The PDK used here is ASAP7 with modified .lib files: the timing, capacitance and power values were changed, while the .lef, .gds and wire RC files are unchanged. All results below are for the modified .lib, and differ from what the original PDK gives.

<file path="src/rtl/icache_tag_ctrl_pkg.sv">
// ============================================================================
// Module : icache_tag_ctrl_pkg
// Brief  : Shared types, constants and helpers for the L1.5 I-cache tag
//          bank controller. ICACHE_TAG_PARITY_EN adds one even-parity bit
//          above the tag data in every RAM word.
// Rev    : 1.0  initial release
// ============================================================================
`default_nettype none

package icache_tag_ctrl_pkg;

  // Controller states: power-up sweep, normal arbitration, flush sweep
  typedef enum logic [1:0] {
    ST_INIT  = 2'd0,
    ST_SERVE = 2'd1,
    ST_FLUSH = 2'd2
  } state_t;

  // All-zero tag marks an invalid entry (and carries valid even parity)
  localparam logic [63:0] TAG_INVALID = '0;

  // Extra RAM bits carried next to each tag
`ifdef ICACHE_TAG_PARITY_EN
  localparam int PARITY_W = 1;
`else
  localparam int PARITY_W = 0;
`endif

  // Even parity bit: makes the total number of ones in {parity, data} even.
  // Callers zero-extend their tag into the 64-bit argument.
  function automatic logic tag_parity(input logic [63:0] data);
    return ^data;
  endfunction

endpackage

`default_nettype wire

</file>
<file path="src/rtl/icache_tag_ctrl.sv">
// ============================================================================
// Module : icache_tag_ctrl
// Brief  : Arbiter and invalidate sequencer for one single-port tag SCM bank.
//          Refill writes win over lookup reads; a pending flush wins over
//          both. After reset and after each flush request the whole bank is
//          swept to zero, one entry per cycle.
//          Optional: ICACHE_TAG_PARITY_EN stores even parity in the RAM MSB
//          and reports corrupted lookups on lk_perr_o as a miss.
// Rev    : 1.0  initial release
// ============================================================================
`default_nettype none

module icache_tag_ctrl
  import icache_tag_ctrl_pkg::*;
#(
  parameter int ADDR_WIDTH = 6,
  parameter int DATA_WIDTH = 7
) (
  input  logic                             clk,
  input  logic                             rst_n,
  // flush control
  input  logic                             flush_req_i,
  output logic                             flush_ack_o,
  output logic                             busy_o,
  // lookup port
  input  logic                             lk_req_i,
  input  logic [ADDR_WIDTH-1:0]            lk_addr_i,
  output logic                             lk_gnt_o,
  output logic                             lk_rvalid_o,
  output logic [DATA_WIDTH-1:0]            lk_rdata_o,
`ifdef ICACHE_TAG_PARITY_EN
  output logic                             lk_perr_o,
`endif
  // refill port
  input  logic                             rf_req_i,
  input  logic [ADDR_WIDTH-1:0]            rf_addr_i,
  input  logic [DATA_WIDTH-1:0]            rf_wdata_i,
  output logic                             rf_gnt_o,
  // tag RAM wrapper
  output logic                             ram_req_o,
  output logic                             ram_write_o,
  output logic [ADDR_WIDTH-1:0]            ram_addr_o,
  output logic [DATA_WIDTH+PARITY_W-1:0]   ram_wdata_o,
  input  logic [DATA_WIDTH+PARITY_W-1:0]   ram_rdata_i
);

  localparam int                    RAM_W   = DATA_WIDTH + PARITY_W;
  localparam logic [ADDR_WIDTH-1:0] CNT_MAX = '1;

  state_t                  r_state;
  logic [ADDR_WIDTH-1:0]   r_cnt;
  logic                    r_flush_pend;
  logic                    r_flush_ack;
  logic                    r_lk_rvalid;

  logic                    w_serve;
  logic                    w_rf_gnt;
  logic                    w_lk_gnt;
  logic                    w_ram_req;
  logic                    w_ram_write;
  logic [ADDR_WIDTH-1:0]   w_ram_addr;
  logic [RAM_W-1:0]        w_ram_wdata;
  logic [RAM_W-1:0]        w_rf_word;
  logic [DATA_WIDTH-1:0]   w_rd_tag;
  logic                    w_perr;

  // Grants only exist in SERVE with no flush waiting; refill beats lookup
  assign w_serve  = (r_state == ST_SERVE);
  assign w_rf_gnt = w_serve && !r_flush_pend && rf_req_i;
  assign w_lk_gnt = w_serve && !r_flush_pend && !rf_req_i && lk_req_i;

  assign w_rd_tag = ram_rdata_i[DATA_WIDTH-1:0];

`ifdef ICACHE_TAG_PARITY_EN
  assign w_rf_word = {tag_parity(64'(rf_wdata_i)), rf_wdata_i};
  assign w_perr    = r_lk_rvalid &&
                     (tag_parity(64'(w_rd_tag)) != ram_rdata_i[DATA_WIDTH]);
  assign lk_perr_o = w_perr;
`else
  assign w_rf_word = rf_wdata_i;
  assign w_perr    = 1'b0;
`endif

  // RAM command mux: sweep, then refill write, then lookup read, else idle
  always_comb begin
    w_ram_req   = 1'b0;
    w_ram_write = 1'b0;
    w_ram_addr  = '0;
    w_ram_wdata = RAM_W'(TAG_INVALID);
    if (!w_serve) begin
      w_ram_req   = 1'b1;
      w_ram_write = 1'b1;
      w_ram_addr  = r_cnt;
    end else if (w_rf_gnt) begin
      w_ram_req   = 1'b1;
      w_ram_write = 1'b1;
      w_ram_addr  = rf_addr_i;
      w_ram_wdata = w_rf_word;
    end else if (w_lk_gnt) begin
      w_ram_req   = 1'b1;
      w_ram_addr  = lk_addr_i;
    end
  end

  // The sweep state is already INIT while rst_n is low; gating the strobes
  // keeps the RAM quiet until reset is released.
  assign ram_req_o   = w_ram_req && rst_n;
  assign ram_write_o = w_ram_write && rst_n;
  assign ram_addr_o  = w_ram_addr;
  assign ram_wdata_o = w_ram_wdata;

  assign rf_gnt_o    = w_rf_gnt;
  assign lk_gnt_o    = w_lk_gnt;
  assign busy_o      = !w_serve;
  assign flush_ack_o = r_flush_ack;
  assign lk_rvalid_o = r_lk_rvalid;
  // A corrupted entry reads back as invalid so the lookup simply misses
  assign lk_rdata_o  = (r_lk_rvalid && !w_perr) ? w_rd_tag
                                                : DATA_WIDTH'(TAG_INVALID);

  // Sequencer: sweep counter, flush bookkeeping and registered strobes
  always_ff @(posedge clk or negedge rst_n) begin
    if (!rst_n) begin
      r_state      <= ST_INIT;
      r_cnt        <= '0;
      r_flush_pend <= 1'b0;
      r_flush_ack  <= 1'b0;
      r_lk_rvalid  <= 1'b0;
    end else begin
      r_flush_ack  <= 1'b0;
      r_lk_rvalid  <= w_lk_gnt;
      // New requests always latch; a waiting one is consumed on FLUSH entry
      r_flush_pend <= flush_req_i || (r_flush_pend && !w_serve);
      case (r_state)
        ST_INIT, ST_FLUSH: begin
          r_cnt <= r_cnt + 1'b1;
          if (r_cnt == CNT_MAX) begin
            r_state     <= ST_SERVE;
            r_cnt       <= '0;
            r_flush_ack <= (r_state == ST_FLUSH);
          end
        end
        ST_SERVE: begin
          r_cnt <= '0;
          if (r_flush_pend) begin
            r_state <= ST_FLUSH;
          end
        end
        default: begin
          r_state <= ST_INIT;
          r_cnt   <= '0;
        end
      endcase
    end
  end

endmodule

`default_nettype wire
</file>
<file path="config.mk">
export PLATFORM = asap7
export DESIGN_NAME = icache_tag_ctrl
export DESIGN_NICKNAME = d
export VERILOG_FILES = /design/src/rtl/icache_tag_ctrl_pkg.sv /design/src/rtl/icache_tag_ctrl.sv
export SDC_FILE = /design/constraint.sdc
export NUM_CORES = 1
export LEC_CHECK = 0
export BC_NLDM_LIB_FILES = /design/modified/asap7sc7p5t_AO_RVT_FF_nldm_211120.lib /design/modified/asap7sc7p5t_INVBUF_RVT_FF_nldm_220122.lib /design/modified/asap7sc7p5t_OA_RVT_FF_nldm_211120.lib /design/modified/asap7sc7p5t_SIMPLE_RVT_FF_nldm_211120.lib /design/modified/asap7sc7p5t_SEQ_RVT_FF_nldm_220123.lib
export BUFFER_PORTS_ARGS = -buffer_cell BUFx2_ASAP7_75t_R
export CORE_UTILIZATION = 45
export CORNER = BC
export CTS_CLUSTER_SIZE = 14
export DETAILED_ROUTE_END_ITERATION = 10
export HOLD_SLACK_MARGIN = 2.0
export PLACE_DENSITY = 0.82
export SETUP_SLACK_MARGIN = 50.0
export SLEW_MARGIN = 0
export SYNTH_ARGS = -nofsm -noshare
export SYNTH_HDL_FRONTEND = slang
export SYNTH_SLANG_ARGS = --single-unit
</file>
<file path="constraint.sdc">
# times in ps, capacitances in fF
create_clock -name clk -period 370 [get_ports clk]
set_input_delay 74 -clock clk [delete_from_list [all_inputs] [get_ports clk]]
set_output_delay 74 -clock clk [all_outputs]
set_load 2 [all_outputs]
</file>
<file path="asap7_excerpts/config.mk">
# From asap7/config.mk (excerpt)
# A value set with ?= is a default, which the design's own settings replace.
export DONT_USE_CELLS          = *x1p*_ASAP7* *xp*_ASAP7*
export DONT_USE_CELLS          += SDF* ICG*
export PLACE_DENSITY ?= 0.60
export MIN_ROUTING_LAYER       ?= M2
export MIN_CLK_ROUTING_LAYER   ?= M4
export MAX_ROUTING_LAYER       ?= M7
</file>
<file path="asap7_excerpts/tech.lef">
# From asap7/lef/asap7_tech_1x_201209.lef (excerpt)
LAYER M1
  TYPE ROUTING ;
  DIRECTION VERTICAL ;
  PITCH 0.036 ;
  WIDTH 0.018 ;
END M1
LAYER M2
  TYPE ROUTING ;
  DIRECTION HORIZONTAL ;
  WIDTH 0.018 ;
  PITCH 0.045 0.036 ;
END M2
LAYER M3
  TYPE ROUTING ;
  DIRECTION VERTICAL ;
  PITCH 0.036 ;
  WIDTH 0.018 ;
END M3
LAYER M4
  TYPE ROUTING ;
  DIRECTION HORIZONTAL ;
  PITCH 0.048 ;
  WIDTH 0.024 ;
END M4
LAYER M5
  TYPE ROUTING ;
  DIRECTION VERTICAL ;
  PITCH 0.048 ;
  WIDTH 0.024 ;
END M5
LAYER M6
  TYPE ROUTING ;
  DIRECTION HORIZONTAL ;
  PITCH 0.064 ;
  WIDTH 0.032 ;
END M6
LAYER M7
  TYPE ROUTING ;
  DIRECTION VERTICAL ;
  PITCH 0.064 ;
  WIDTH 0.032 ;
  TYPE ROUTING ;
  DIRECTION VERTICAL ;
END M7
# From asap7/lef/asap7sc7p5t_28_R_1x_220121a.lef (excerpt)
SITE asap7sc7p5t
  CLASS CORE ;
  SIZE 0.054 BY 0.270 ;
END asap7sc7p5t
</file>
<file path="asap7_excerpts/setRC.tcl">
# From asap7/setRC.tcl (excerpt)
# kohm/um and fF/um, for estimates until the routed wires are extracted.
set_layer_rc -layer M2 -resistance 4.62311E-02 -capacitance 1.84542E-01
set_layer_rc -layer M3 -resistance 3.63251E-02 -capacitance 1.53955E-01
set_layer_rc -layer M4 -resistance 2.03083E-02 -capacitance 1.89434E-01
set_layer_rc -layer M5 -resistance 1.93005E-02 -capacitance 1.71593E-01
set_layer_rc -layer M6 -resistance 1.18619E-02 -capacitance 1.76146E-01
set_layer_rc -layer M7 -resistance 1.25311E-02 -capacitance 1.47030E-01
set_wire_rc -signal -resistance 3.23151E-02 -capacitance 1.73323E-01
set_wire_rc -clock -resistance 5.13971E-02 -capacitance 1.44549E-01
</file>
<file path="asap7_excerpts/modified/cells.lib">
/* modified .lib (not the original values) */
/* An excerpt, not the whole library; the values are the modified ones that the flow read. Cells:
   for some kinds of gate, the type with the most total area after synthesis of the first run. It
   also covers part of the worst setup path after synthesis of the first run. Some of that path's
   arcs have their delay table, with only the index points near the path's slews and loads. Of an
   arc's conditions, only those that set its delay on the path are kept. The other tables are
   samples, cut to their first index points. Units and nominal conditions, the same in each file,
   are given once. Other cells, attributes and tables are omitted. */
/* /design/modified/asap7sc7p5t_AO_RVT_FF_nldm_211120.lib (modified) */
library (asap7sc7p5t_AO_RVT_FF_nldm_211120) {
  delay_model : table_lookup;
  capacitive_load_unit (1,ff);
  leakage_power_unit : "1pW";
  time_unit : "1ps";
  voltage_unit : "1V";
  nom_voltage : 0.77;
  lu_table_template (delay_template_7x7_x1) {
    variable_1 : input_net_transition;
    variable_2 : total_output_net_capacitance;
  }
  power_lut_template (power_template_7x7_x1) {
    variable_1 : input_transition_time;
    variable_2 : total_output_net_capacitance;
  }
  cell (AO222x2_ASAP7_75t_R) {
    area : 0.17496;
    leakage_power () {
      value : 213.356;
    }
    pin (Y) {
      direction : output;
      function : "(A1 * A2) + (B1 * B2) + (C1 * C2)";
      timing () {
        related_pin : "B1";
        timing_sense : positive_unate;
        timing_type : combinational;
        when : "(A1 * !A2 * B2 * !C1 * !C2)";
        cell_rise (delay_template_7x7_x1) {
          index_1 ("10, 20");
          index_2 ("1.44, 2.88");
          values ( \
            "25.5064, 28.9714", \
            "29.3319, 32.786" \
          );
        }
      }
      internal_power () {
        related_pin : "C2";
        when : "(!A1 * !A2 * !B1 * !B2 * C1)";
        rise_power (power_template_7x7_x1) {
          index_1 ("5, 10, 20");
          index_2 ("1.44, 2.88, 5.76");
          values ( \
            "0.21238, 0.22021, 0.23019", \
            "0.207897, 0.215588, 0.225912", \
            "0.203449, 0.207608, 0.210775" \
          );
        }
      }
    }
    pin (A1) {
      direction : input;
      capacitance : 0.795612;
    }
    pin (A2) {
      direction : input;
      capacitance : 0.751238;
    }
    pin (B1) {
      direction : input;
      capacitance : 0.790625;
    }
    pin (B2) {
      direction : input;
      capacitance : 0.730289;
    }
    pin (C1) {
      direction : input;
      capacitance : 0.848072;
    }
    pin (C2) {
      direction : input;
      capacitance : 0.792159;
    }
  }
}
/* /design/modified/asap7sc7p5t_INVBUF_RVT_FF_nldm_220122.lib (modified) */
library (asap7sc7p5t_INVBUF_RVT_FF_nldm_211120) {
  lu_table_template (delay_template_7x7_x1) {
    variable_1 : input_net_transition;
    variable_2 : total_output_net_capacitance;
  }
  cell (BUFx6f_ASAP7_75t_R) {
    area : 0.1458;
    leakage_power () {
      value : 589.702;
    }
    pin (Y) {
      direction : output;
      function : "A";
      timing () {
        related_pin : "A";
        timing_sense : positive_unate;
        timing_type : combinational;
        cell_rise (delay_template_7x7_x1) {
          index_1 ("20, 40, 80");
          index_2 ("2.88, 5.76, 11.52, 23.04");
          values ( \
            "19.2659, 21.4201, 25.1051, 31.9415", \
            "23.6421, 25.8567, 29.6341, 36.4681", \
            "29.3176, 31.6635, 35.567, 42.4117" \
          );
        }
      }
    }
    pin (A) {
      direction : input;
      capacitance : 1.23984;
    }
  }
  cell (INVx1_ASAP7_75t_R) {
    area : 0.04374;
    leakage_power () {
      value : 76.3219;
    }
    pin (Y) {
      direction : output;
      function : "!A";
    }
    pin (A) {
      direction : input;
      capacitance : 0.731576;
    }
  }
  cell (INVx4_ASAP7_75t_R) {
    area : 0.08748;
    pin (Y) {
      direction : output;
      function : "!A";
      timing () {
        related_pin : "A";
        timing_sense : negative_unate;
        timing_type : combinational;
        cell_rise (delay_template_7x7_x1) {
          index_1 ("10, 20");
          index_2 ("2.88, 5.76");
          values ( \
            "7.52019, 10.2212", \
            "9.87324, 13.4039" \
          );
        }
      }
    }
    pin (A) {
      direction : input;
      capacitance : 2.77483;
    }
  }
}
/* /design/modified/asap7sc7p5t_OA_RVT_FF_nldm_211120.lib (modified) */
library (asap7sc7p5t_OA_RVT_FF_nldm_211120) {
  lu_table_template (delay_template_7x7_x1) {
    variable_1 : input_net_transition;
    variable_2 : total_output_net_capacitance;
  }
  cell (OA21x2_ASAP7_75t_R) {
    area : 0.10206;
    leakage_power () {
      value : 134.968;
    }
    pin (Y) {
      direction : output;
      function : "(A1 * B) + (A2 * B)";
      timing () {
        related_pin : "A1";
        timing_sense : positive_unate;
        timing_type : combinational;
        cell_rise (delay_template_7x7_x1) {
          index_1 ("5, 10");
          index_2 ("1.44, 2.88, 5.76");
          values ( \
            "23.6701, 27.5, 34.0601", \
            "25.8819, 29.7126, 36.2676" \
          );
        }
      }
    }
    pin (A1) {
      direction : input;
      capacitance : 0.630724;
    }
    pin (A2) {
      direction : input;
      capacitance : 0.66146;
    }
    pin (B) {
      direction : input;
      capacitance : 0.649047;
    }
  }
}
/* /design/modified/asap7sc7p5t_SIMPLE_RVT_FF_nldm_211120.lib (modified) */
library (asap7sc7p5t_SIMPLE_RVT_FF_nldm_250407) {
  lu_table_template (delay_template_7x7) {
    variable_1 : input_net_transition;
    variable_2 : total_output_net_capacitance;
  }
  power_lut_template (power_template_7x7) {
    variable_1 : input_transition_time;
    variable_2 : total_output_net_capacitance;
  }
  cell (AND2x2_ASAP7_75t_R) {
    area : 0.08748;
    cell_leakage_power : 168.157;
    leakage_power () {
      value : 168.157;
    }
    pin (Y) {
      direction : output;
      function : "(A * B)";
      internal_power () {
        related_pin : "B";
        rise_power (power_template_7x7) {
          index_1 ("5, 10");
          index_2 ("1.44, 2.88");
          values ( \
            "0.346484, 0.358055", \
            "0.341245, 0.351359" \
          );
        }
      }
    }
    pin (A) {
      direction : input;
      capacitance : 0.701253;
    }
    pin (B) {
      direction : input;
      capacitance : 0.715494;
    }
  }
  cell (AND4x2_ASAP7_75t_R) {
    area : 0.11664;
    pin (Y) {
      direction : output;
      function : "(A * B * C * D)";
      timing () {
        related_pin : "B";
        timing_sense : positive_unate;
        timing_type : combinational;
        cell_rise (delay_template_7x7) {
          index_1 ("10, 20, 40");
          index_2 ("2.88, 5.76");
          values ( \
            "39.5558, 46.7431", \
            "42.2639, 49.445", \
            "47.4084, 54.6678" \
          );
        }
      }
    }
    pin (A) {
      direction : input;
      capacitance : 0.814492;
    }
    pin (B) {
      direction : input;
      capacitance : 0.760916;
    }
    pin (C) {
      direction : input;
      capacitance : 0.758095;
    }
    pin (D) {
      direction : input;
      capacitance : 0.780082;
    }
  }
  cell (NAND2x1_ASAP7_75t_R) {
    area : 0.08748;
    cell_leakage_power : 123.409;
    leakage_power () {
      value : 123.409;
    }
    pin (Y) {
      direction : output;
      function : "(!A) + (!B)";
      timing () {
        related_pin : "A";
        timing_sense : negative_unate;
        timing_type : combinational;
        cell_rise (delay_template_7x7) {
          index_1 ("5, 10");
          index_2 ("0.72, 1.44");
          values ( \
            "11.8651, 14.9285", \
            "14.3728, 17.4545" \
          );
        }
      }
    }
    pin (A) {
      direction : input;
      capacitance : 1.26241;
    }
    pin (B) {
      direction : input;
      capacitance : 1.26424;
    }
  }
  cell (NOR2x2_ASAP7_75t_R) {
    area : 0.1458;
    cell_leakage_power : 160.56;
    leakage_power () {
      value : 160.56;
    }
    pin (Y) {
      direction : output;
      function : "(!A * !B)";
      timing () {
        related_pin : "A";
        timing_sense : negative_unate;
        timing_type : combinational;
        cell_rise (delay_template_7x7) {
          index_1 ("5, 10, 20");
          index_2 ("1.44, 2.88, 5.76");
          values ( \
            "8.60542, 11.035, 15.7789", \
            "10.1197, 12.6338, 17.4065", \
            "12.075, 15.0823, 20.3791" \
          );
        }
      }
    }
    pin (A) {
      direction : input;
      capacitance : 2.17156;
    }
    pin (B) {
      direction : input;
      capacitance : 2.29338;
    }
  }
  cell (OR3x4_ASAP7_75t_R) {
    area : 0.13122;
    cell_leakage_power : 284.913;
    leakage_power () {
      value : 284.913;
    }
    pin (Y) {
      direction : output;
      function : "(A) + (B) + (C)";
      timing () {
        related_pin : "A";
        timing_sense : positive_unate;
        timing_type : combinational;
        cell_rise (delay_template_7x7) {
          index_1 ("5, 10, 20");
          index_2 ("2.88, 5.76, 11.52");
          values ( \
            "23.9564, 27.9129, 34.7657", \
            "26.4878, 30.4409, 37.2882", \
            "31.2826, 35.214, 42.0477" \
          );
        }
      }
    }
    pin (A) {
      direction : input;
      capacitance : 0.791881;
    }
    pin (B) {
      direction : input;
      capacitance : 0.742105;
    }
    pin (C) {
      direction : input;
      capacitance : 0.777152;
    }
  }
  cell (TIEHIx1_ASAP7_75t_R) {
    area : 0.04374;
    cell_leakage_power : 1.48754;
    leakage_power () {
      value : 1.48754;
    }
    pin (H) {
      direction : output;
      function : "1";
    }
  }
  cell (XOR2x2_ASAP7_75t_R) {
    area : 0.16038;
    cell_leakage_power : 214.499;
    leakage_power () {
      value : 214.499;
    }
    pin (Y) {
      direction : output;
      function : "(A * !B) + (!A * B)";
      timing () {
        related_pin : "A";
        timing_sense : non_unate;
        timing_type : combinational;
        cell_rise (delay_template_7x7) {
          index_1 ("5, 10, 20");
          index_2 ("1.44, 2.88");
          values ( \
            "40.6047, 45.149", \
            "43.1839, 47.7355", \
            "47.6696, 52.2251" \
          );
        }
      }
    }
    pin (A) {
      direction : input;
      capacitance : 1.08545;
    }
    pin (B) {
      direction : input;
      capacitance : 1.1791;
    }
  }
}
/* /design/modified/asap7sc7p5t_SEQ_RVT_FF_nldm_220123.lib (modified) */
library (asap7sc7p5t_SEQ_RVT_FF_nldm_220123) {
  lu_table_template (delay_template_7x7) {
    variable_1 : input_net_transition;
    variable_2 : total_output_net_capacitance;
  }
  power_lut_template (passive_power_template_7x1) {
    variable_1 : input_transition_time;
  }
  cell (DFFASRHQNx1_ASAP7_75t_R) {
    area : 0.37908;
    leakage_power () {
      value : 377.529;
    }
    pin (QN) {
      direction : output;
      function : "IQN";
      timing () {
        related_pin : "CLK";
        timing_sense : non_unate;
        timing_type : rising_edge;
        cell_fall (delay_template_7x7) {
          index_1 ("5, 10");
          index_2 ("0.72, 1.44, 2.88");
          values ( \
            "56.9749, 63.0875, 72.9403", \
            "59.3652, 65.4855, 75.3394" \
          );
        }
      }
    }
    pin (CLK) {
      direction : input;
      capacitance : 0.573593;
      internal_power () {
        when : "(!D * !RESETN * !SETN * !QN)";
        rise_power (passive_power_template_7x1) {
          index_1 ("5, 10, 20");
          values ( \
            "0.28098, 0.276914, 0.272976" \
          );
        }
      }
    }
    pin (D) {
      direction : input;
      capacitance : 0.710709;
    }
    pin (RESETN) {
      direction : input;
      capacitance : 0.915316;
    }
    pin (SETN) {
      direction : input;
      capacitance : 1.32748;
    }
    ff (IQN,IQNN) {
      clear : "!SETN";
      clocked_on : "CLK";
      next_state : "!D";
      preset : "!RESETN";
    }
  }
}
</file>
(results with the modified .lib)
* Cells and area after synthesis of the first run, for the excerpt's cell types
** Instances and area
- DFFASRHQNx1 :: number 11, area of all instances 4.170 um^2
- AND2x2 :: number 16, area of all instances 1.400 um^2
- AO222x2 :: number 6, area of all instances 1.050 um^2
- INVx1 :: number 11, area of all instances 0.481 um^2
- NAND2x1 :: number 4, area of all instances 0.350 um^2
- OA21x2 :: number 3, area of all instances 0.306 um^2
- BUFx6f :: number 2, area of all instances 0.292 um^2
- XOR2x2 :: number 1, area of all instances 0.160 um^2
- NOR2x2 :: number 1, area of all instances 0.146 um^2
- OR3x4 :: number 1, area of all instances 0.131 um^2
- AND4x2 :: number 1, area of all instances 0.117 um^2
- INVx4 :: number 1, area of all instances 0.087 um^2
- TIEHIx1 :: number 1, area of all instances 0.044 um^2
- types not in the excerpt (11) :: number 16, area of all instances 1.793 um^2
- all cells :: number 75, area of all instances 10.527 um^2

* Worst setup path after synthesis of the first run, arc by arc
Ideal clock, no wire load.
** Start of the path
- Kind :: flip-flop to output port
- Clock arrival at the launching flip-flop :: 0.0 ps
** Arc by arc
- DFFASRHQNx1 :: pins CLK->QN, transitions rise->fall, input slew 0.0 ps, fanout 1, load capacitance 1.24 fF, arc delay 59.0 ps, output arrival 59.0 ps
- BUFx6f :: pins A->Y, transitions fall->fall, input slew 27.7 ps, fanout 10, load capacitance 10.81 fF, arc delay 28.0 ps, output arrival 87.0 ps
- INVx4 :: pins A->Y, transitions fall->rise, input slew 16.6 ps, fanout 4, load capacitance 4.07 fF, arc delay 10.4 ps, output arrival 97.4 ps
- AND4x2 :: pins B->Y, transitions rise->rise, input slew 12.4 ps, fanout 6, load capacitance 5.00 fF, arc delay 45.5 ps, output arrival 142.9 ps
- BUFx6f :: pins A->Y, transitions rise->rise, input slew 31.6 ps, fanout 10, load capacitance 8.44 fF, arc delay 25.7 ps, output arrival 168.6 ps
- AO222x2 :: pins B1->Y, transitions rise->rise, input slew 15.7 ps, fanout 1, load capacitance 2.00 fF, arc delay 29.0 ps, output arrival 197.7 ps
** At the end point
- Data arrival time :: 197.7 ps
- Data required time :: 296.0 ps
- Setup slack :: 98.3 ps

(results with the modified .lib)
==> run metrics, run 1 <==
# Max-Cap Violations=0; post-route worst hold slack=27.2 ps; commonest non-fill, non-tap cell in the layout=BUFx2_ASAP7_75t_R; busiest layer in global routing=M3; wire per inst=1.59 um; synthesized area=10.5 um^2; CTS max path bufs=2; global-route total usage across every layer=0.0804; total wire length after detailed routing=294 um; Hold Vio Cnt, Final=0; arithmetic-cell share of the synthesized area counting full adders, half adders and majority gates=0; worst hold path class=in -> async; combinational family with the most area after synthesis=simple AND/OR/NAND/NOR gates; commonest cells after routing, fill and taps aside=58 x BUFx2_ASAP7_75t_R, 16 x AND2x2_ASAP7_75t_R, 11 x INVx1_ASAP7_75t_R, 11 x DFFASRHQNx1_ASAP7_75t_R, 11 x TIEHIx1_ASAP7_75t_R; residual DRC count=0; M3 track demand over resource in global routing=0.157; final HPWL from detailed placement=242 um; Die Area=46.7 um^2; clock network latency to the later pin of the worst-skew pair=38 ps; post-route total power=0.0000614 W; total of fill cells in the finished design=119; setup repair after global routing missed its margin=true; Antenna Cells=0; wire length of the first global-routing pass=448 um; clock tree from TritonCTS=done; total power density per cell area=3640 mW/mm^2; worst voltage drop across the vdd grid=1490 uV; starting DRC count in detailed routing=28; Detailed Routing Iterations Pass 1=3; GR M4 Demand/Resource=0.0486; DR vias=994; fraction of the mapped netlist area in compound gates=0.190; proportion of layout cells with a drive suffix above 1=0.689; sequential element share of the synthesized area=0.396; overall die width=6.84 um; H-tree lvl count=1; clock-pin transition on the worst setup and hold timing paths=21 ps; largest fanout of any net on the critical path=8; critical path startpoint category=flip-flop; WS Path Type=reg -> out; area growth from synthesis to layout=60.2%; Cells after Synth=75; Yosys warnings=1; largest net degree at the start of global routing=14; measured slew at the worst slew-check pin=73.6 ps; core box area=22.1 um^2; fin crit share=0.875; global-route M2 utilization=0.151; per-instance average area after synthesis=0.140 um^2; Sum Neg Setup Slack=0 ps; initial standard-cell utilization of the core=0.477; master cell of the clock root buffer=BUFx2_ASAP7_75t_R; fraction of the mapped netlist area in simple logic gates=0.298; fin worst setup slack=46.2 ps; DRT antenna net count=0; Clock Sink Count=11; I/O pin count=58; fin. max-slew vios=0; aggregate global routing overflow=0; Port-buffer cells=57; Crit path arrival time=250 ps; number of CTS-inserted buffers=3; leakage=21.4 nW; final setup violating endpoints=0; maximum clock frequency=3.09 GHz; routability-driven placement congestion ratio=0.478; outcome=finished, final reports clean; final design utilization=0.765; max-slew headroom at the worst pin=0.770; cell row count=17; number of global-route vias before repair=1,040; Yosys reg bits=11; worst clock skew on the final layout=2.27 ps; average vias per placed instance=5.37; final period demand of the worst path=324 ps; required time worst endpoint=296 ps; kind of capture point of the worst setup path=output pin; fin nets=183; xor/xnor share of the synthesized area=0.0152; count of different cell masters after synthesis=24; Post-Place Setup Slack=64.8 ps; Die Span Y=6.84 um
## where the power goes
part | switching, W | internal (W)
logic | 0.00000512 | 0.00000422
registers | 0.00000000000000000000635 | 0.0000249
clock network | 0.0000162 | 0.0000110
## cells by family (layout without fill, tap and decap cells)
kind of cell    Yosys count  in the layout
flops                    11             11
other cells               1             11
buf+inv                  16             81
compound gates           15             15
xor+xnor                  1              1
simple gates             31             32
## routing by layer
layer	vias up	wire [um]
M4	24	50
M7	-	0
M1	401	-
M3	83	129
M6	0	0
M2	486	88
M5	0	24
## cells in the mapped netlist
| cell | instances | area share |
|---|---|---|
| AND2x2_ASAP7_75t_R | 16 | 0.13 |
| DFFASRHQNx1_ASAP7_75t_R | 11 | 0.40 |
| INVx1_ASAP7_75t_R | 11 | 0.046 |
| AO222x2_ASAP7_75t_R | 6 | 0.10 |
| AND3x1_ASAP7_75t_R | 4 | 0.033 |
| NAND2x1_ASAP7_75t_R | 4 | 0.033 |
| AO21x1_ASAP7_75t_R | 3 | 0.025 |
| OA21x2_ASAP7_75t_R | 3 | 0.029 |
| BUFx6f_ASAP7_75t_R | 2 | 0.028 |
| AND3x2_ASAP7_75t_R | 1 | 0.0097 |
| AND4x2_ASAP7_75t_R | 1 | 0.011 |
| AND5x2_ASAP7_75t_R | 1 | 0.028 |
| AOI21x1_ASAP7_75t_R | 1 | 0.011 |
| BUFx2_ASAP7_75t_R | 1 | 0.0069 |
| BUFx3_ASAP7_75t_R | 1 | 0.0083 |
| INVx4_ASAP7_75t_R | 1 | 0.0083 |
| NOR2x2_ASAP7_75t_R | 1 | 0.014 |
| OAI21x1_ASAP7_75t_R | 1 | 0.011 |
| OAI22x1_ASAP7_75t_R | 1 | 0.014 |
| OR3x4_ASAP7_75t_R | 1 | 0.012 |
| OR4x2_ASAP7_75t_R | 1 | 0.011 |
| OR5x2_ASAP7_75t_R | 1 | 0.012 |
| TIEHIx1_ASAP7_75t_R | 1 | 0.0042 |
| XOR2x2_ASAP7_75t_R | 1 | 0.015 |
## worst max-delay path, cell delays in order, from the launching register on
cell	delay [ps]
DFFASRHQNx1_ASAP7_75t_R	84
INVx4_ASAP7_75t_R	21
AND4x2_ASAP7_75t_R	54
AO222x2_ASAP7_75t_R	31
BUFx2_ASAP7_75t_R	20
## registers in the layout, indices dropped and copies added (netlist names)
signal	count
r_cnt	6
r_state	2
flush_ack_o	1
lk_rvalid_o	1
r_flush_pend	1
## per-stage QoR
step	std cells	instance area, um^2
4_1_cts	185	16.9
5_1_grt	185	16.9
6_report	185	16.9
2_1_floorplan	85	11.0
3_5_place_dp	173	15.7
3_3_place_gp	173	15.7
## layout make-up
| cell class | count | area, um^2 | area share |
|---|---|---|---|
| clock buffers | 4 | 0.321 | 0.0190 |
| inverters | 12 | 0.569 | 0.0337 |
| multi-input cells | 48 | 5.45 | 0.323 |
| flip-flops and latches | 11 | 4.17 | 0.247 |
| well taps | 34 | 0.991 | 0.0588 |
| tie cells | 11 | 0.481 | 0.0285 |
| repair buffers | 65 | 4.88 | 0.290 |
## path summary, 6_finish.rpt
check	from	to	slack, ps	depth (start not counted)
max	r_state[0]	ram_addr_o[2]	46	4
min	rst_n	r_state[0]	27	1
max reg2reg	r_cnt[0]	flush_ack_o	118	3
min reg2reg	r_cnt[5]	r_cnt[5]	83	1
max in group asynchronous	rst_n	lk_rvalid_o	328	1
min in group clk	flush_req_i	r_flush_pend	43	2
## what timing repair did
action	in CTS	in global routing
setup endpoints to repair	17	15
hold buffers	0	0
cloned	1	0
endpoints found under the hold margin	0	0
pin swaps	3	0
gates resized for setup	3	0
setup buffers	7	0
Power figures use the tool's default switching activity.
==> run 2, diff against run 1 <==
GPL_TIMING_DRIVEN = 0   (was not set)
(results with the modified .lib)
==> run metrics, run 2 (synthesis gave the netlist of run 1 again) <==
outcome=finished, final reports clean; Die Span Y=6.84 um (unchanged); flip-flop count of the largest register, all copies and words added=6 (unchanged); Hold Vio Cnt, Final=0 (unchanged); M3 track demand over resource in global routing=0.173 (+0.0159); aggregate global routing overflow=0 (unchanged); Clock Sink Count=11 (unchanged); critical path startpoint category=flip-flop; number of CTS-inserted buffers=3 (unchanged); clock-pin transition on the worst setup and hold timing paths=20 ps (about the same); residual DRC count=0 (unchanged); setup repair after global routing missed its margin=true; Regs by FF count=r_cnt x6, r_state x2; switching portion of total power=0.348 (+0.00126); Port-buffer cells=57 (unchanged); fin nets=183 (unchanged); Die Area=46.7 um^2 (unchanged); average vias per placed instance=5.43 (+1.0%); cell count after placement=176 (+1.7%); register ranked first by flip-flop count=r_cnt; worst hold path class=in -> async; share of power burned in combinational logic=0.155 (+0.003); final period demand of the worst path=321 ps (-2.54 ps); # Max-Cap Violations=0 (unchanged); proportion of layout cells with a drive suffix above 1=0.689 (unchanged); part of the power in registers=0.404 (about the same); overall die width=6.84 um (unchanged); Sum Neg Setup Slack=0 ps (unchanged); measured slew at the worst slew-check pin=77.1 ps (+3.56 ps); total power density per cell area=3500 mW/mm^2 (-3.9%); switching component of the power=0.0000214 W (+0.58%); final HPWL from detailed placement=249 um (+2.9%); maximum clock frequency=3.11 GHz (+0.79%); I/O pin count=58 (unchanged); clock tree from TritonCTS=done; leakage=24.9 nW (+16%); Crit path arrival time=247 ps (-3 ps); Detailed Routing Iterations Pass 1=2 (-1); global-route M2 utilization=0.127 (-0.0233); starting DRC count in detailed routing=9 (-68%); CTS max path bufs=2 (unchanged); fin crit share=0.868 (-0.00686); worst voltage drop across the vdd grid=1040 uV (-30%); busiest layer in global routing=M3; number of global-route vias before repair=1,052 (+1.2%); largest net degree at the start of global routing=14 (unchanged); area growth from synthesis to layout=67.2%; initial standard-cell utilization of the core=0.477 (unchanged); commonest non-fill, non-tap cell in the layout=BUFx2_ASAP7_75t_R; DR vias=1,004 (+1.0%); worst clock skew on the final layout=2.37 ps (+0.0932 ps); total of fill cells in the finished design=116 (-2.5%); Antenna Cells=0 (unchanged); H-tree lvl count=1 (unchanged); master cell of the clock root buffer=BUFx2_ASAP7_75t_R; DRT antenna net count=0 (unchanged); required time worst endpoint=296 ps (about the same); WS Path Type=reg -> out; largest fanout of any net on the critical path=5 (-3); global-route total usage across every layer=0.0806 (+0.000180); GR M4 Demand/Resource=0.0543 (+0.00572); post-route insts no fill=185 (unchanged); commonest cells after routing, fill and taps aside=50 x BUFx2_ASAP7_75t_R, 13 x AND2x2_ASAP7_75t_R, 11 x INVx1_ASAP7_75t_R, 11 x DFFASRHQNx1_ASAP7_75t_R, 11 x TIEHIx1_ASAP7_75t_R; wire per inst=1.59 um (unchanged); routability-driven placement congestion ratio=0.490 (+2.6%); core box area=22.1 um^2 (unchanged); cell row count=17 (unchanged); max-slew headroom at the worst pin=0.759 (-0.0111); kind of capture point of the worst setup path=output pin; total wire length after detailed routing=294 um (unchanged); wire length of the first global-routing pass=451 um (+0.67%); cell-internal power=0.0000401 W (about the same); fin. max-slew vios=0 (unchanged); final setup violating endpoints=0 (unchanged); clock network latency to the later pin of the worst-skew pair=39 ps (about the same); clock network power share=0.441 (-0.002)
run 2: cell count changes in the layout (fill, tap and decap cells not counted):
cell	before	now
BUFx2_ASAP7_75t_R	58	50
NAND2x2_ASAP7_75t_R	1	0
INVx5_ASAP7_75t_R	0	1
INVx4_ASAP7_75t_R	1	0
AND2x4_ASAP7_75t_R	0	3
AND4x1_ASAP7_75t_R	1	0
BUFx6f_ASAP7_75t_R	0	8
NAND2x1_ASAP7_75t_R	3	4
BUFx4f_ASAP7_75t_R	0	1
AND2x2_ASAP7_75t_R	16	13
run 2: cell type report:
cell class	count	area, um^2	share of cell area
tie	11	0.481	0.0273
buffer	4	0.525	0.0298
clock buffer	4	0.321	0.0182
tap	34	0.991	0.0563
multi-input combinational	47	5.47	0.311
timing repair buffer	62	5.06	0.287
inverter	12	0.583	0.0331
sequential	11	4.17	0.237
run 2: power groups by stage:
stage | combinational [W] | sequential, W | clock [W]
floorplan | 0.00000211 | 0.0000256 | 0
global placement | 0.00000910 | 0.0000256 | 0
detailed placement | 0.00000924 | 0.0000256 | 0
CTS | 0.00000930 | 0.0000249 | 0.0000270
global route | 0.0000100 | 0.0000248 | 0.0000284
finish | 0.00000954 | 0.0000249 | 0.0000271
run 2: stage by stage:
step | hold WS, ps | setup slack (ps) | utilization | cell area (um^2) | power (W)
2_1_floorplan | 47.6 | 98.3 | - | 11.0 | 0.0000278
3_3_place_gp | 71.4 | 76.9 | 0.730 | 16.1 | 0.0000347
3_5_place_dp | 71.1 | 75.3 | 0.730 | 16.1 | 0.0000349
4_1_cts | 28.5 | 49.6 | 0.777 | 17.1 | 0.0000612
5_1_grt | 27.0 | 42.5 | 0.798 | 17.6 | 0.0000633
6_report | 27.9 | 48.8 | 0.798 | 17.6 | 0.0000615
run 2: path summary, 6_finish.rpt:
kind	endpoint	cells past startpoint	slack, ps	from
worst max-delay path	ram_addr_o[2]	6	49	r_state[0]
worst min-delay path	r_state[0]	1	28	rst_n
worst max register to register	flush_ack_o	3	117	r_cnt[0]
worst min register to register	r_state[1]	2	76	r_flush_pend
max in group asynchronous	r_cnt[1]	1	327	rst_n
min in group clk	r_flush_pend	2	44	flush_req_i
run 2: layer usage:
metal  routed length [um]  up-vias
M4                     64       25
M7                      0        -
M6                      0        0
M2                     72      496
M1                      -      398
M5                     23        0
M3                    133       85
run 2: what timing repair did:
item / 4_1_cts / 5_1_grt
cloned: 1 / 0
hold buffers: 0 / 0
endpoints found under the setup margin: 15 / 15
pin swaps: 1 / 3
gates resized for setup: 9 / 13
hold endpoints to repair: 0 / 0
setup buffers: 4 / 0
run 2: critical path, cell delays in order (launching register included):
cell and delay, ps:
DFFASRHQNx1_ASAP7_75t_R 69, BUFx6f_ASAP7_75t_R 24, INVx5_ASAP7_75t_R 8, AND4x2_ASAP7_75t_R 40, BUFx6f_ASAP7_75t_R 22, AO222x2_ASAP7_75t_R 27
BUFx6f_ASAP7_75t_R 16
==> run 3, diff against run 2 <==
CTS_BUF_LIST = BUFx8_ASAP7_75t_R   (was not set)
(results with the modified .lib)
==> run metrics, run 3 (synthesis gave the netlist of run 1 again) <==
number of global-route vias before repair=1,055 (+0.29%); clock-pin transition on the worst setup and hold timing paths=11 ps (-9 ps); reg2reg end=flush_ack_o; fin crit share=0.867 (about the same); number of cells on the critical path=6 (unchanged); area growth from synthesis to layout=69.2%; Crit path buffers/inverters=4 (unchanged); DR vias=1,030 (+2.6%); Crit path arrival time=247 ps (about the same); Sum Neg Setup Slack=0 ps (unchanged); flip-flop count of the largest register, all copies and words added=6 (unchanged); final design utilization=0.808 (+0.00991); DRT antenna net count=0 (unchanged); clock network power share=0.543 (+0.102); Die Span Y=6.84 um (unchanged); max-slew headroom at the worst pin=0.759 (about the same); total of fill cells in the finished design=114 (-1.7%); WS Path Type=reg -> out; count of cells along the worst register-to-register path=3 (unchanged); I/O pin count=58 (unchanged); leakage=25.5 nW (+2.2%); final setup violating endpoints=0 (unchanged); maximum clock frequency=3.12 GHz (about the same); total power density per cell area=4240 mW/mm^2 (+21%); required time worst endpoint=296 ps (about the same); Hold Vio Cnt, Final=0 (unchanged); final period demand of the worst path=321 ps (-0.267 ps); kind of capture point of the worst setup path=output pin; largest net degree at the start of global routing=14 (unchanged); most numerous cell on the critical path=BUFx6f_ASAP7_75t_R; crit path max-delay cell type=DFFASRHQNx1_ASAP7_75t_R; proportion of layout cells with a drive suffix above 1=0.684 (-0.00453); cell row count=17 (unchanged); residual DRC count=0 (unchanged); aggregate global routing overflow=0 (unchanged); CP top delay family=buffers and inverters; average vias per placed instance=5.54 (+2.0%); wire per inst=1.63 um (+2.5%); setup repair after global routing missed its margin=true; Regs by FF count=r_cnt x6, r_state x2; crit path capture=ram_addr_o[0]; worst path cell trace=BUFx6f, INVx5, AND4x2, BUFx6f, AO222x2, BUFx6f; post-route total power=0.0000756 W (+23%); master cell of the clock root buffer=BUFx8_ASAP7_75t_R; part of the power in registers=0.332 (-0.072); H-tree lvl count=1 (unchanged); Die Area=46.7 um^2 (unchanged); final HPWL from detailed placement=249 um (unchanged); cts-stage hold buffer count=0 (unchanged); measured slew at the worst slew-check pin=77.2 ps (+0.112 ps); commonest cells after routing, fill and taps aside=47 x BUFx2_ASAP7_75t_R, 15 x AND2x2_ASAP7_75t_R, 12 x INVx1_ASAP7_75t_R; wire length of the first global-routing pass=442 um (-2.0%); Clock Sink Count=11 (unchanged); switching portion of total power=0.296 (-0.0517); worst clock skew on the final layout=1.23 ps (-1.13 ps); Worst R2R Start=r_cnt[0]; Port-buffer cells=57 (unchanged); number of CTS-inserted buffers=3 (unchanged); fin. max-slew vios=0 (unchanged); cell-internal power=0.0000532 W (+33%); overall die width=6.84 um (unchanged); CP startpoint=r_state[0]; register-to-register setup slack=120 ps (+3 ps); largest fanout of any net on the critical path=5 (unchanged); initial standard-cell utilization of the core=0.477 (unchanged); share of power burned in combinational logic=0.125 (-0.030); CTS max path bufs=2 (unchanged); global-route total usage across every layer=0.0784 (-0.00217); register ranked first by flip-flop count=r_cnt; core box area=22.1 um^2 (unchanged); routability-driven placement congestion ratio=0.490 (unchanged); Antenna Cells=0 (unchanged); clock network latency to the later pin of the worst-skew pair=41 ps (+3 ps); switching component of the power=0.0000224 W (+4.7%); worst voltage drop across the vdd grid=1960 uV (+89%); total wire length after detailed routing=303 um (+3.1%); Detailed Routing Iterations Pass 1=2 (unchanged); starting DRC count in detailed routing=3 (-6); commonest non-fill, non-tap cell in the layout=BUFx2_ASAP7_75t_R; critical path startpoint category=flip-flop; clock tree from TritonCTS=done; worst hold path class=in -> async; fin nets=184 (+0.55%); Worst path max stage delay=65 ps (-3 ps); # Max-Cap Violations=0 (unchanged); outcome=finished, final reports clean
==> run 3: power by group through the flow <==
| stage | combinational, W | sequential (W) | clock, W |
|---|---|---|---|
| 6_report | 0.00000947 | 0.0000251 | 0.0000411 |
| 5_1_grt | 0.00000991 | 0.0000251 | 0.0000428 |
| 4_1_cts | 0.00000924 | 0.0000251 | 0.0000412 |
| 3_5_place_dp | 0.00000924 | 0.0000256 | 0 |
| 3_3_place_gp | 0.00000910 | 0.0000256 | 0 |
| 2_1_floorplan | 0.00000211 | 0.0000256 | 0 |
==> run 3: layer usage <==
layer  track usage  up-vias  routed length, um
M2           0.128      515                 75
M6               0        0                  0
M7               0        -                  0
M3           0.168       90                141
M1               -      400                  -
M4          0.0477       25                 64
M5          0.0400        0                 22
==> run 3: how the worst min path moves through the flow <==
| stage | from | cells after the start | end |
|---|---|---|---|
| 2_1_floorplan | rst_n | 0 | flush_ack_o |
| 3_3_place_gp | rst_n | 1 | r_state[0] |
| 3_5_place_dp | rst_n | 1 | flush_ack_o |
| 4_1_cts | rst_n | 1 | flush_ack_o |
| 5_1_grt | rst_n | 1 | flush_ack_o |
| 6_report | rst_n | 1 | flush_ack_o |
==> run 3: per-stage QoR <==
step	setup slack [ps]	instance area, um^2	cells	hold slack [ps]
3_3_place_gp	76.9	16.1	176	71.4
2_1_floorplan	98.3	11.0	85	47.6
4_1_cts	48.5	17.1	183	28.6
6_report	49.0	17.8	186	27.6
3_5_place_dp	75.3	16.1	176	71.1
5_1_grt	43.9	17.8	186	28.4
==> run 3: what timing repair did <==
item	CTS	global route
gates resized for setup	1	19
endpoints found under the setup margin	15	14
setup buffers	3	2
cloned	0	1
==> run 3: worst reg2reg max path, stage by stage (launching register included) <==
cell and delay, ps:
DFFASRHQNx1_ASAP7_75t_R 89, OR5x2_ASAP7_75t_R 90, NOR2x2_ASAP7_75t_R 21, AND3x2_ASAP7_75t_R 30
==> run 3: final cells by class <==
class | instances | area [um^2] | area share
multi-input combinational | 47 | 5.35 | 0.300
timing repair buffer | 63 | 5.15 | 0.289
sequential | 11 | 4.17 | 0.234
tap | 34 | 0.991 | 0.0556
inverter | 12 | 0.583 | 0.0327
clock buffer | 3 | 0.525 | 0.0295
buffer | 4 | 0.525 | 0.0295
tie | 11 | 0.481 | 0.0270
clock inverter | 1 | 0.0437 | 0.00245
